<file path="config.mk">
export PLATFORM = ihp-sg13g2
export DESIGN_NAME = ram_arbiter
export DESIGN_NICKNAME = d
export VERILOG_FILES = /design/src/rtl/ram_pkg.sv /design/src/rtl/arb_rr2.sv /design/src/rtl/ram_arbiter.sv
export SDC_FILE = /design/constraint.sdc
export NUM_CORES = 1
export LEC_CHECK = 0
export BUFFER_PORTS_ARGS = -buffer_cell sg13g2_buf_2
export CAP_MARGIN = 40
export CORE_AREA = 18 18 140 143
export CTS_BUF_LIST = sg13g2_buf_8
export DETAILED_ROUTE_END_ITERATION = 10
export DIE_AREA = 0 0 158 161
export GPL_ROUTABILITY_DRIVEN = 1
export PLACE_DENSITY = 0.71
export SLEW_MARGIN = 10
export SYNTH_ARGS = -nofsm -noshare
export SYNTH_HDL_FRONTEND = slang
export SYNTH_SLANG_ARGS = --single-unit
</file>
<file path="constraint.sdc">
create_clock -name clk -period 1.54 [get_ports clk]
set_clock_uncertainty 0.1 [all_clocks]
set_input_delay 0.154 -clock clk [delete_from_list [all_inputs] [get_ports clk]]
set_output_delay 0.154 -clock clk [all_outputs]
set_load 0.005 [all_outputs]
</file>
<file path="src/rtl/ram_pkg.sv">
// Shared widths and types for the burst RAM port and its arbiter.
package ram_pkg;

    localparam int AWIDTH = 32;
    localparam int LWIDTH = 8;
    localparam int DWIDTH = 32;

    typedef enum logic [2:0] {
        ST_IDLE  = 3'd0,
        ST_RADDR = 3'd1,
        ST_RDATA = 3'd2,
        ST_WADDR = 3'd3,
        ST_WDATA = 3'd4
    } arb_state_t;

    typedef enum logic {
        OWN_I = 1'b0,
        OWN_D = 1'b1
    } owner_t;

endpackage

</file>
<file path="src/rtl/arb_rr2.sv">
// Two-way round-robin picker: a lone requester wins, a tie goes to the one not served last.
module arb_rr2
    import ram_pkg::*;
(
    input  logic [1:0] req,
    input  owner_t     last,
    output owner_t     gnt
);

    always_comb begin
        gnt = OWN_I;
        if (req[0] && req[1]) begin
            gnt = (last == OWN_I) ? OWN_D : OWN_I;
        end else if (req[1]) begin
            gnt = OWN_D;
        end
    end

endmodule

</file>
<file path="src/rtl/ram_arbiter.sv">
// Shares one burst RAM port between icache and dcache, one whole transaction per grant.
module ram_arbiter #(
    parameter int AWIDTH = ram_pkg::AWIDTH,
    parameter int LWIDTH = ram_pkg::LWIDTH,
    parameter int DWIDTH = ram_pkg::DWIDTH
) (
    input  logic              clk,
    input  logic              rst_n,
    // icache side
    input  logic [AWIDTH-1:0] i_ram_awaddr,
    input  logic [LWIDTH-1:0] i_ram_awlen,
    input  logic              i_ram_awvalid,
    output logic              i_ram_awready,
    input  logic [DWIDTH-1:0] i_ram_wdata,
    input  logic              i_ram_wready,
    output logic              i_ram_wvalid,
    output logic              i_ram_wlast,
    input  logic [AWIDTH-1:0] i_ram_araddr,
    input  logic [LWIDTH-1:0] i_ram_arlen,
    input  logic              i_ram_arvalid,
    output logic              i_ram_arready,
    output logic [DWIDTH-1:0] i_ram_rdata,
    output logic              i_ram_rvalid,
    output logic              i_ram_rlast,
    input  logic              i_ram_rready,
    // dcache side
    input  logic [AWIDTH-1:0] d_ram_awaddr,
    input  logic [LWIDTH-1:0] d_ram_awlen,
    input  logic              d_ram_awvalid,
    output logic              d_ram_awready,
    input  logic [DWIDTH-1:0] d_ram_wdata,
    input  logic              d_ram_wready,
    output logic              d_ram_wvalid,
    output logic              d_ram_wlast,
    input  logic [AWIDTH-1:0] d_ram_araddr,
    input  logic [LWIDTH-1:0] d_ram_arlen,
    input  logic              d_ram_arvalid,
    output logic              d_ram_arready,
    output logic [DWIDTH-1:0] d_ram_rdata,
    output logic              d_ram_rvalid,
    output logic              d_ram_rlast,
    input  logic              d_ram_rready,
    // RAM side
    output logic [AWIDTH-1:0] ram_awaddr,
    output logic [LWIDTH-1:0] ram_awlen,
    output logic              ram_awvalid,
    input  logic              ram_awready,
    output logic [DWIDTH-1:0] ram_wdata,
    output logic              ram_wready,
    input  logic              ram_wvalid,
    input  logic              ram_wlast,
    output logic [AWIDTH-1:0] ram_araddr,
    output logic [LWIDTH-1:0] ram_arlen,
    output logic              ram_arvalid,
    input  logic              ram_arready,
    input  logic [DWIDTH-1:0] ram_rdata,
    input  logic              ram_rvalid,
    input  logic              ram_rlast,
    output logic              ram_rready
);

    import ram_pkg::*;

    arb_state_t r_state;
    owner_t     r_owner;
    owner_t     r_last;
    owner_t     w_gnt;
    logic [1:0] w_req;
    logic       w_own_d;
    logic       w_raddr;
    logic       w_rdata;
    logic       w_waddr;
    logic       w_wdata;
    logic       w_unused;

    // The icache never writes, so its write-side inputs go nowhere.
    assign w_unused = ^{i_ram_awaddr, i_ram_awlen, i_ram_awvalid, i_ram_wdata, i_ram_wready};

    assign w_req = {d_ram_awvalid | d_ram_arvalid, i_ram_arvalid};

    arb_rr2 u_rr (
        .req  (w_req),
        .last (r_last),
        .gnt  (w_gnt)
    );

    always_ff @(posedge clk or negedge rst_n) begin
        if (!rst_n) begin
            r_state <= ST_IDLE;
            r_owner <= OWN_I;
            r_last  <= OWN_D;
        end else begin
            case (r_state)
                ST_IDLE: begin
                    if (|w_req) begin
                        r_owner <= w_gnt;
                        r_last  <= w_gnt;
                        r_state <= (w_gnt == OWN_D && d_ram_awvalid) ? ST_WADDR : ST_RADDR;
                    end
                end
                ST_RADDR: if (ram_arvalid && ram_arready) r_state <= ST_RDATA;
                ST_RDATA: if (ram_rvalid && ram_rready && ram_rlast) r_state <= ST_IDLE;
                ST_WADDR: if (ram_awvalid && ram_awready) r_state <= ST_WDATA;
                ST_WDATA: if (ram_wvalid && ram_wready && ram_wlast) r_state <= ST_IDLE;
                default:  r_state <= ST_IDLE;
            endcase
        end
    end

    assign w_own_d = (r_owner == OWN_D);
    assign w_raddr = (r_state == ST_RADDR);
    assign w_rdata = (r_state == ST_RDATA);
    // Write states are only ever entered on a dcache grant.
    assign w_waddr = (r_state == ST_WADDR);
    assign w_wdata = (r_state == ST_WDATA);

    assign ram_araddr  = w_raddr ? (w_own_d ? d_ram_araddr  : i_ram_araddr)  : '0;
    assign ram_arlen   = w_raddr ? (w_own_d ? d_ram_arlen   : i_ram_arlen)   : '0;
    assign ram_arvalid = w_raddr & (w_own_d ? d_ram_arvalid : i_ram_arvalid);
    assign ram_rready  = w_rdata & (w_own_d ? d_ram_rready  : i_ram_rready);

    assign ram_awaddr  = w_waddr ? d_ram_awaddr : '0;
    assign ram_awlen   = w_waddr ? d_ram_awlen  : '0;
    assign ram_awvalid = w_waddr & d_ram_awvalid;
    assign ram_wdata   = w_wdata ? d_ram_wdata  : '0;
    assign ram_wready  = w_wdata & d_ram_wready;

    assign i_ram_arready = w_raddr & ~w_own_d & ram_arready;
    assign i_ram_rdata   = (w_rdata & ~w_own_d) ? ram_rdata : '0;
    assign i_ram_rvalid  = w_rdata & ~w_own_d & ram_rvalid;
    assign i_ram_rlast   = w_rdata & ~w_own_d & ram_rlast;
    assign i_ram_awready = 1'b0;
    assign i_ram_wvalid  = 1'b0;
    assign i_ram_wlast   = 1'b0;

    assign d_ram_arready = w_raddr & w_own_d & ram_arready;
    assign d_ram_rdata   = (w_rdata & w_own_d) ? ram_rdata : '0;
    assign d_ram_rvalid  = w_rdata & w_own_d & ram_rvalid;
    assign d_ram_rlast   = w_rdata & w_own_d & ram_rlast;
    assign d_ram_awready = w_waddr & ram_awready;
    assign d_ram_wvalid  = w_wdata & ram_wvalid;
    assign d_ram_wlast   = w_wdata & ram_wlast;

endmodule
</file>
==> flow_summary.json, run 1 <==
{
  "setup_viol": 0,
  "grt_setup_unrepaired": "no",
  "initial_utilization": 0.227,
  "r2r_cells": 6,
  "cts_num_sinks": 5,
  "overflow": 0,
  "firstDrtPassIters": 5,
  "seq_area_sq_um": 245,
  "p_leak_uw": 0.528,
  "drive_above_1_share": 0.533,
  "avgSynthCellArea_sq_um": 9.61,
  "crit_chain": "nor2b_1 > and2_1 > buf_1 > buf_1 > and2_1 > buf_2",
  "finalCritPeriodShare": 0.942,
  "hpwlAfterDp_um": 18700,
  "maxCapViolations": 0,
  "status": "finished clean",
  "hold_class": "in -> async",
  "portBuffers": 386,
  "vias": 3559,
  "cts_buffers": 3,
  "cp-start-kind": "flop",
  "fillerInstances": 983,
  "drv_fanout": 0,
  "nNetsFinal": 1031,
  "r2r-end": "r_state[0]$_DFFE_PN0P_",
  "taps": 0,
  "finalSetupTns_ns": 0,
  "wire_per_inst_um": 26.8,
  "maxSlewViolCount": 0,
  "root_buffer": "buf_8",
  "fmax_mhz": 690,
  "period_needed_ns": 1.45,
  "yosysUniqueCellTypes": 20,
  "h-tree-depth": 1,
  "synth_seq_cells": 5,
  "syn-cell-area_sq_um": 3330,
  "dieWidth_um": 158,
  "grt_pass1_vias": 3571,
  "worstSetupEndpointType": "primary output",
  "ios": 464,
  "synthCells": 347,
  "slew_headroom": 0.925,
  "power_density_nw_per_um2": 431,
  "fp.dieArea_sq_um": 25400,
  "antenna_cells": 0,
  "coreArea_sq_um": 14700,
  "critPathRequiredTime_ns": 1.29,
  "synth.top_cell.area_share": 0.504,
  "cpLargestDelayFamily": "simple AND/OR/NAND/NOR gates",
  "postCtsHoldBufs": 0,
  "yosysSeqAreaShare": 0.0735,
  "critPathBufInv": 3,
  "dieHeight_um": 161,
  "ys_top_cells_by_area": "and2_1, a21oi_1, nor2_1",
  "drtIter0Drc": 188,
  "wl_um": 20300,
  "cp_max_fo": 7,
  "placed_area_sq_um": 6910,
  "endpoint": "ram_awaddr[11]",
  "crit_arrival_ns": 1.20,
  "drc": 0,
  "slowest_delay_ns": 0.24,
  "design_area_sq_um": 7010,
  "gp_congestion": 0.653,
  "r2r_start": "r_state[0]$_DFFE_PN0P_",
  "row_count": 32,
  "multi_input_comb_area_sq_um": 2690,
  "track_usage": 0.0969,
  "cts_tree": "built",
  "critPathKind": "reg -> out",
  "ir_drop_uv": 4360,
  "areaGrowthSynthToFinish_pct": 110,
  "wl_metal2_um": 10200,
  "cts_buffer_depth": 2,
  "grt_pass1_wl_um": 27700,
  "grt_max_degree": 9,
  "wl_metal4_um": 377,
  "crit_slowest_cell": "dfrbpq_1",
  "r2r_slack_ns": 0.30,
  "tightest_slew_ns": 0.188,
  "yosysWarnings": 1,
  "path_clk_slew_ns": 0.02,
  "clk-insertion-delay-late_ns": 0.12,
  "cp-startpoint": "r_state[0]$_DFFE_PN0P_",
  "final-hold-violation-count": 0,
  "antenna_found_initial": 0,
  "avgViaCountPerCell": 4.70,
  "ant_nets": 0,
  "synth_top_cell_by_area": "and2_1",
  "critical_path_depth": 6,
  "wl_metal3_um": 9670
}
-- synth_stat cells, drive strengths merged --
master    n
nand2     6
a21o      2
nor3      5
a21oi    41
nor2b     5
o21ai     6
a22oi     1
nand2b    2
and2    185
tielo     1
buf      32
inv       7
nor2     43
dfrbpq    5
mux2      2
nand3     4
-- placed cells by master (no fill, tap or decap), drive strengths merged --
cell type,n
a22oi,1
mux2,2
buf,440
nand2,6
dfrbpq,5
nor2,43
a21o,2
nand3,4
a21oi,41
tielo,3
inv,8
nor2b,5
and2,185
nor3,5
nand2b,2
o21ai,6
-- stage by stage --
step / power (uW) / std cells / worst slack (ns) / hold WS [ns] / utilization
after floorplan: 1610 / 349 / 0.492 / 0.151 / -
after global placement: 2750 / 752 / 0.179 / 0.185 / 0.470
after detailed placement: 2810 / 753 / 0.157 / 0.200 / 0.471
after CTS: 3020 / 757 / 0.0122 / 0.146 / 0.476
after global routing: 3300 / 758 / 0.0177 / 0.146 / 0.477
final: 3020 / 758 / 0.0897 / 0.151 / 0.477
-- routing by layer --
metal / vias up / track usage / part of all wire
Metal4: 2 / 0 / 0.019
Metal1: 1891 / - / -
Metal5: - / 0 / 0.00025
Metal3: 74 / 0.160 / 0.48
Metal2: 1592 / 0.234 / 0.50
-- repair_timing --
item,in CTS,in global routing
resized for setup,0,2
setup buffers,0,1
endpoints found under the setup margin,0,29
-- kinds of logic after synthesis --
logic type | Yosys count | share of synthesized area
AND/OR/NAND/NOR | 250 | 0.656
flip-flops | 5 | 0.0735
AO/OA/AOI/OAI | 50 | 0.139
buffers and inverters | 39 | 0.119
multiplexers | 2 | 0.0109
other | 1 | 0.00218
-- worst min path at each step --
stage,startpoint,to,slack [ns]
2_1_floorplan,rst_n,r_last$_DFFE_PN1P_,0.15
3_5_place_dp,r_last$_DFFE_PN1P_,r_last$_DFFE_PN1P_,0.20
6_report,rst_n,r_state[2]$_DFFE_PN0P_,0.15
5_1_grt,rst_n,r_state[2]$_DFFE_PN0P_,0.15
3_3_place_gp,r_last$_DFFE_PN1P_,r_last$_DFFE_PN1P_,0.19
4_1_cts,rst_n,r_state[2]$_DFFE_PN0P_,0.15
-- sequential cells by signal (all words and copies together) (netlist names) --
name	flops
r_state	3
r_last	1
r_owner	1
-- cell type report --
cell class / count / share of cell area
Timing Repair Buffer: 437 / 0.561
Clock inverter: 1 / 0.000777
Multi-Input combinational cell: 302 / 0.383
Tie cell: 3 / 0.00311
Clock buffer: 3 / 0.0101
Sequential cell: 5 / 0.0349
Inverter: 7 / 0.00725
-- where the power goes --
group | total (uW) | internal, uW | switching, uW
sequential | 320 | 266 | 53.8
combinational | 2510 | 1280 | 1230
clock | 198 | 145 | 52.6
-- worst reg2reg max path, stage delays in order (launching register included) --
cell	delay [ns]
dfrbpq_1	0.24
nor2b_1	0.16
nand2_1	0.17
buf_1	0.13
a21oi_1	0.09
nand2b_1	0.12
a21o_1	0.11
No activity file was read; power rests on OpenSTA's default activity.
==> run 2, diff against run 1 <==
--- a/config.mk
+++ b/config.mk
@@ -13,6 +13,7 @@
 export DIE_AREA = 0 0 158 161
 export GPL_ROUTABILITY_DRIVEN = 1
 export PLACE_DENSITY = 0.71
+export REMOVE_ABC_BUFFERS = 1
 export SLEW_MARGIN = 10
 export SYNTH_ARGS = -nofsm -noshare
 export SYNTH_HDL_FRONTEND = slang
==> flow_summary.json, run 2 (same netlist as run 1, synthesis figures left out) <==
{
  "utilization": 0.477,
  "cp_max_fo": 8,
  "maxSlewViolCount": 0,
  "hold_class": "in -> async",
  "ir_drop_uv": 5640,
  "ios": 464,
  "r2r_start": "r_state[0]$_DFFE_PN0P_",
  "power_density_nw_per_um2": 436,
  "critPathKind": "reg -> out",
  "antenna_found_initial": 0,
  "worstSetupEndpointType": "primary output",
  "r2r_cells": 5,
  "period_needed_ns": 1.45,
  "avgViaCountPerCell": 4.70,
  "top_regs": "r_state: 3 flops, r_last: 1 flops, r_owner: 1 flops",
  "wl_um": 21500,
  "areaGrowthSynthToFinish_pct": 110,
  "layout_common_cells": "buf_2, and2_1, buf_1, a21oi_1, nor2_1",
  "cts_num_sinks": 5,
  "critPathRequiredTime_ns": 1.29,
  "drv_fanout": 0,
  "initial_utilization": 0.227,
  "slew_headroom": 0.926,
  "path_clk_slew_ns": 0.02,
  "cp-start-kind": "flop",
  "wire_per_inst_um": 28.2,
  "layout_commonest_cell": "buf_2",
  "fmax_mhz": 691,
  "cts_buffers": 3,
  "seq_area_sq_um": 245,
  "taps": 0,
  "overflow": 0,
  "finalWorstSetupSlack_ns": 0.0937,
  "grt_pass1_wl_um": 29200,
  "finalCritPeriodShare": 0.939,
  "vias": 3588,
  "p_leak_uw": 0.532,
  "hpwlAfterDp_um": 19900,
  "track_usage": 0.104,
  "fillerInstances": 962,
  "cp-startpoint": "r_state[0]$_DFFE_PN0P_",
  "row_count": 32,
  "top_register": "r_state",
  "dieWidth_um": 158,
  "root_buffer": "buf_8",
  "maxCapViolations": 0,
  "multi_input_comb_area_sq_um": 2690,
  "coreArea_sq_um": 14700,
  "grt_pass1_vias": 3762,
  "antenna_cells": 0,
  "h-tree-depth": 1,
  "dp_slack_ns": 0.178,
  "clk-insertion-delay-late_ns": 0.12,
  "drive_above_1_share": 0.527,
  "drtIter0Drc": 173,
  "ant_nets": 0,
  "grt_max_degree": 9,
  "gp_congestion": 0.688,
  "firstDrtPassIters": 4,
  "setup_viol": 0,
  "largest_reg_flops": 3,
  "status": "finished clean",
  "cts_tree": "built",
  "fp.dieArea_sq_um": 25400,
  "dieHeight_um": 161,
  "cts_buffer_depth": 2,
  "crit_arrival_ns": 1.19,
  "drc": 0,
  "portBuffers": 386,
  "nNetsFinal": 1036,
  "final-hold-violation-count": 0,
  "tightest_slew_ns": 0.186
}
run 2: cell types whose count changed in the layout (fill, tap and decap cells not counted):
| cell | change |
|---|---|
| and2_1 | -1 |
| and2_2 | +1 |
| buf_1 | +8 |
| buf_4 | -1 |
| buf_8 | -2 |
| inv_1 | +1 |
| inv_2 | -1 |
| nand2_1 | -1 |
| nand2_2 | +1 |
run 2: critical path, cell delays in order (launching register included):
cell and delay (ns):
dfrbpq_1 0.24, nor2b_1 0.18, and2_2 0.18, buf_1 0.16, buf_1 0.13, and2_1 0.10
buf_2 0.09
run 2: where the power goes:
part	internal (uW)	total, uW	switching [uW]
sequential	266	322	55.7
combinational	1270	2540	1280
clock	145	192	46.9
run 2: final cells by class:
class | count | area share
Clock buffer | 3 | 0.0101
Clock inverter | 1 | 0.000777
Inverter | 7 | 0.00699
Multi-Input combinational cell | 302 | 0.384
Sequential cell | 5 | 0.0349
Tie cell | 3 | 0.00311
Timing Repair Buffer | 442 | 0.560
run 2: repair_timing:
item | in CTS | in global routing
setup buffers | 0 | 3
resized for setup | 0 | 3
endpoints found under the setup margin | 0 | 38
hold buffers | 0 | 0
run 2: final timing paths:
check | slack, ns | end
setup reg to reg | 0.36 | r_state[0]$_DFFE_PN0P_
max in group asynchronous | 1.17 | r_state[0]$_DFFE_PN0P_
hold / removal | 0.15 | r_last$_DFFE_PN1P_
min in group clk | 0.15 | r_last$_DFFE_PN1P_
hold reg to reg | 0.20 | r_last$_DFFE_PN1P_
setup / recovery | 0.09 | ram_awaddr[3]
run 2: routing by layer:
| metal | vias to the layer above | wire length (um) | global-route usage |
|---|---|---|---|
| Metal5 | - | 0 | 0 |
| Metal4 | 0 | 345 | 0.00140 |
| Metal3 | 72 | 10800 | 0.185 |
| Metal1 | 1909 | - | - |
| Metal2 | 1607 | 10300 | 0.234 |
run 2: metrics by stage:
| stage | instance area (sq um) | total power (uW) | setup TNS [ns] | hold WS [ns] | std cells |
|---|---|---|---|---|---|
| after global placement | 6900 | 2770 | 0 | 0.182 | 756 |
| final | 7010 | 3060 | 0 | 0.147 | 763 |
| after global routing | 7010 | 3340 | -0.00427 | 0.148 | 763 |
| after detailed placement | 6900 | 2850 | 0 | 0.194 | 756 |
| after CTS | 6980 | 3050 | 0 | 0.147 | 760 |
| after floorplan | 3000 | 1420 | -19.88 | 0.151 | 317 |
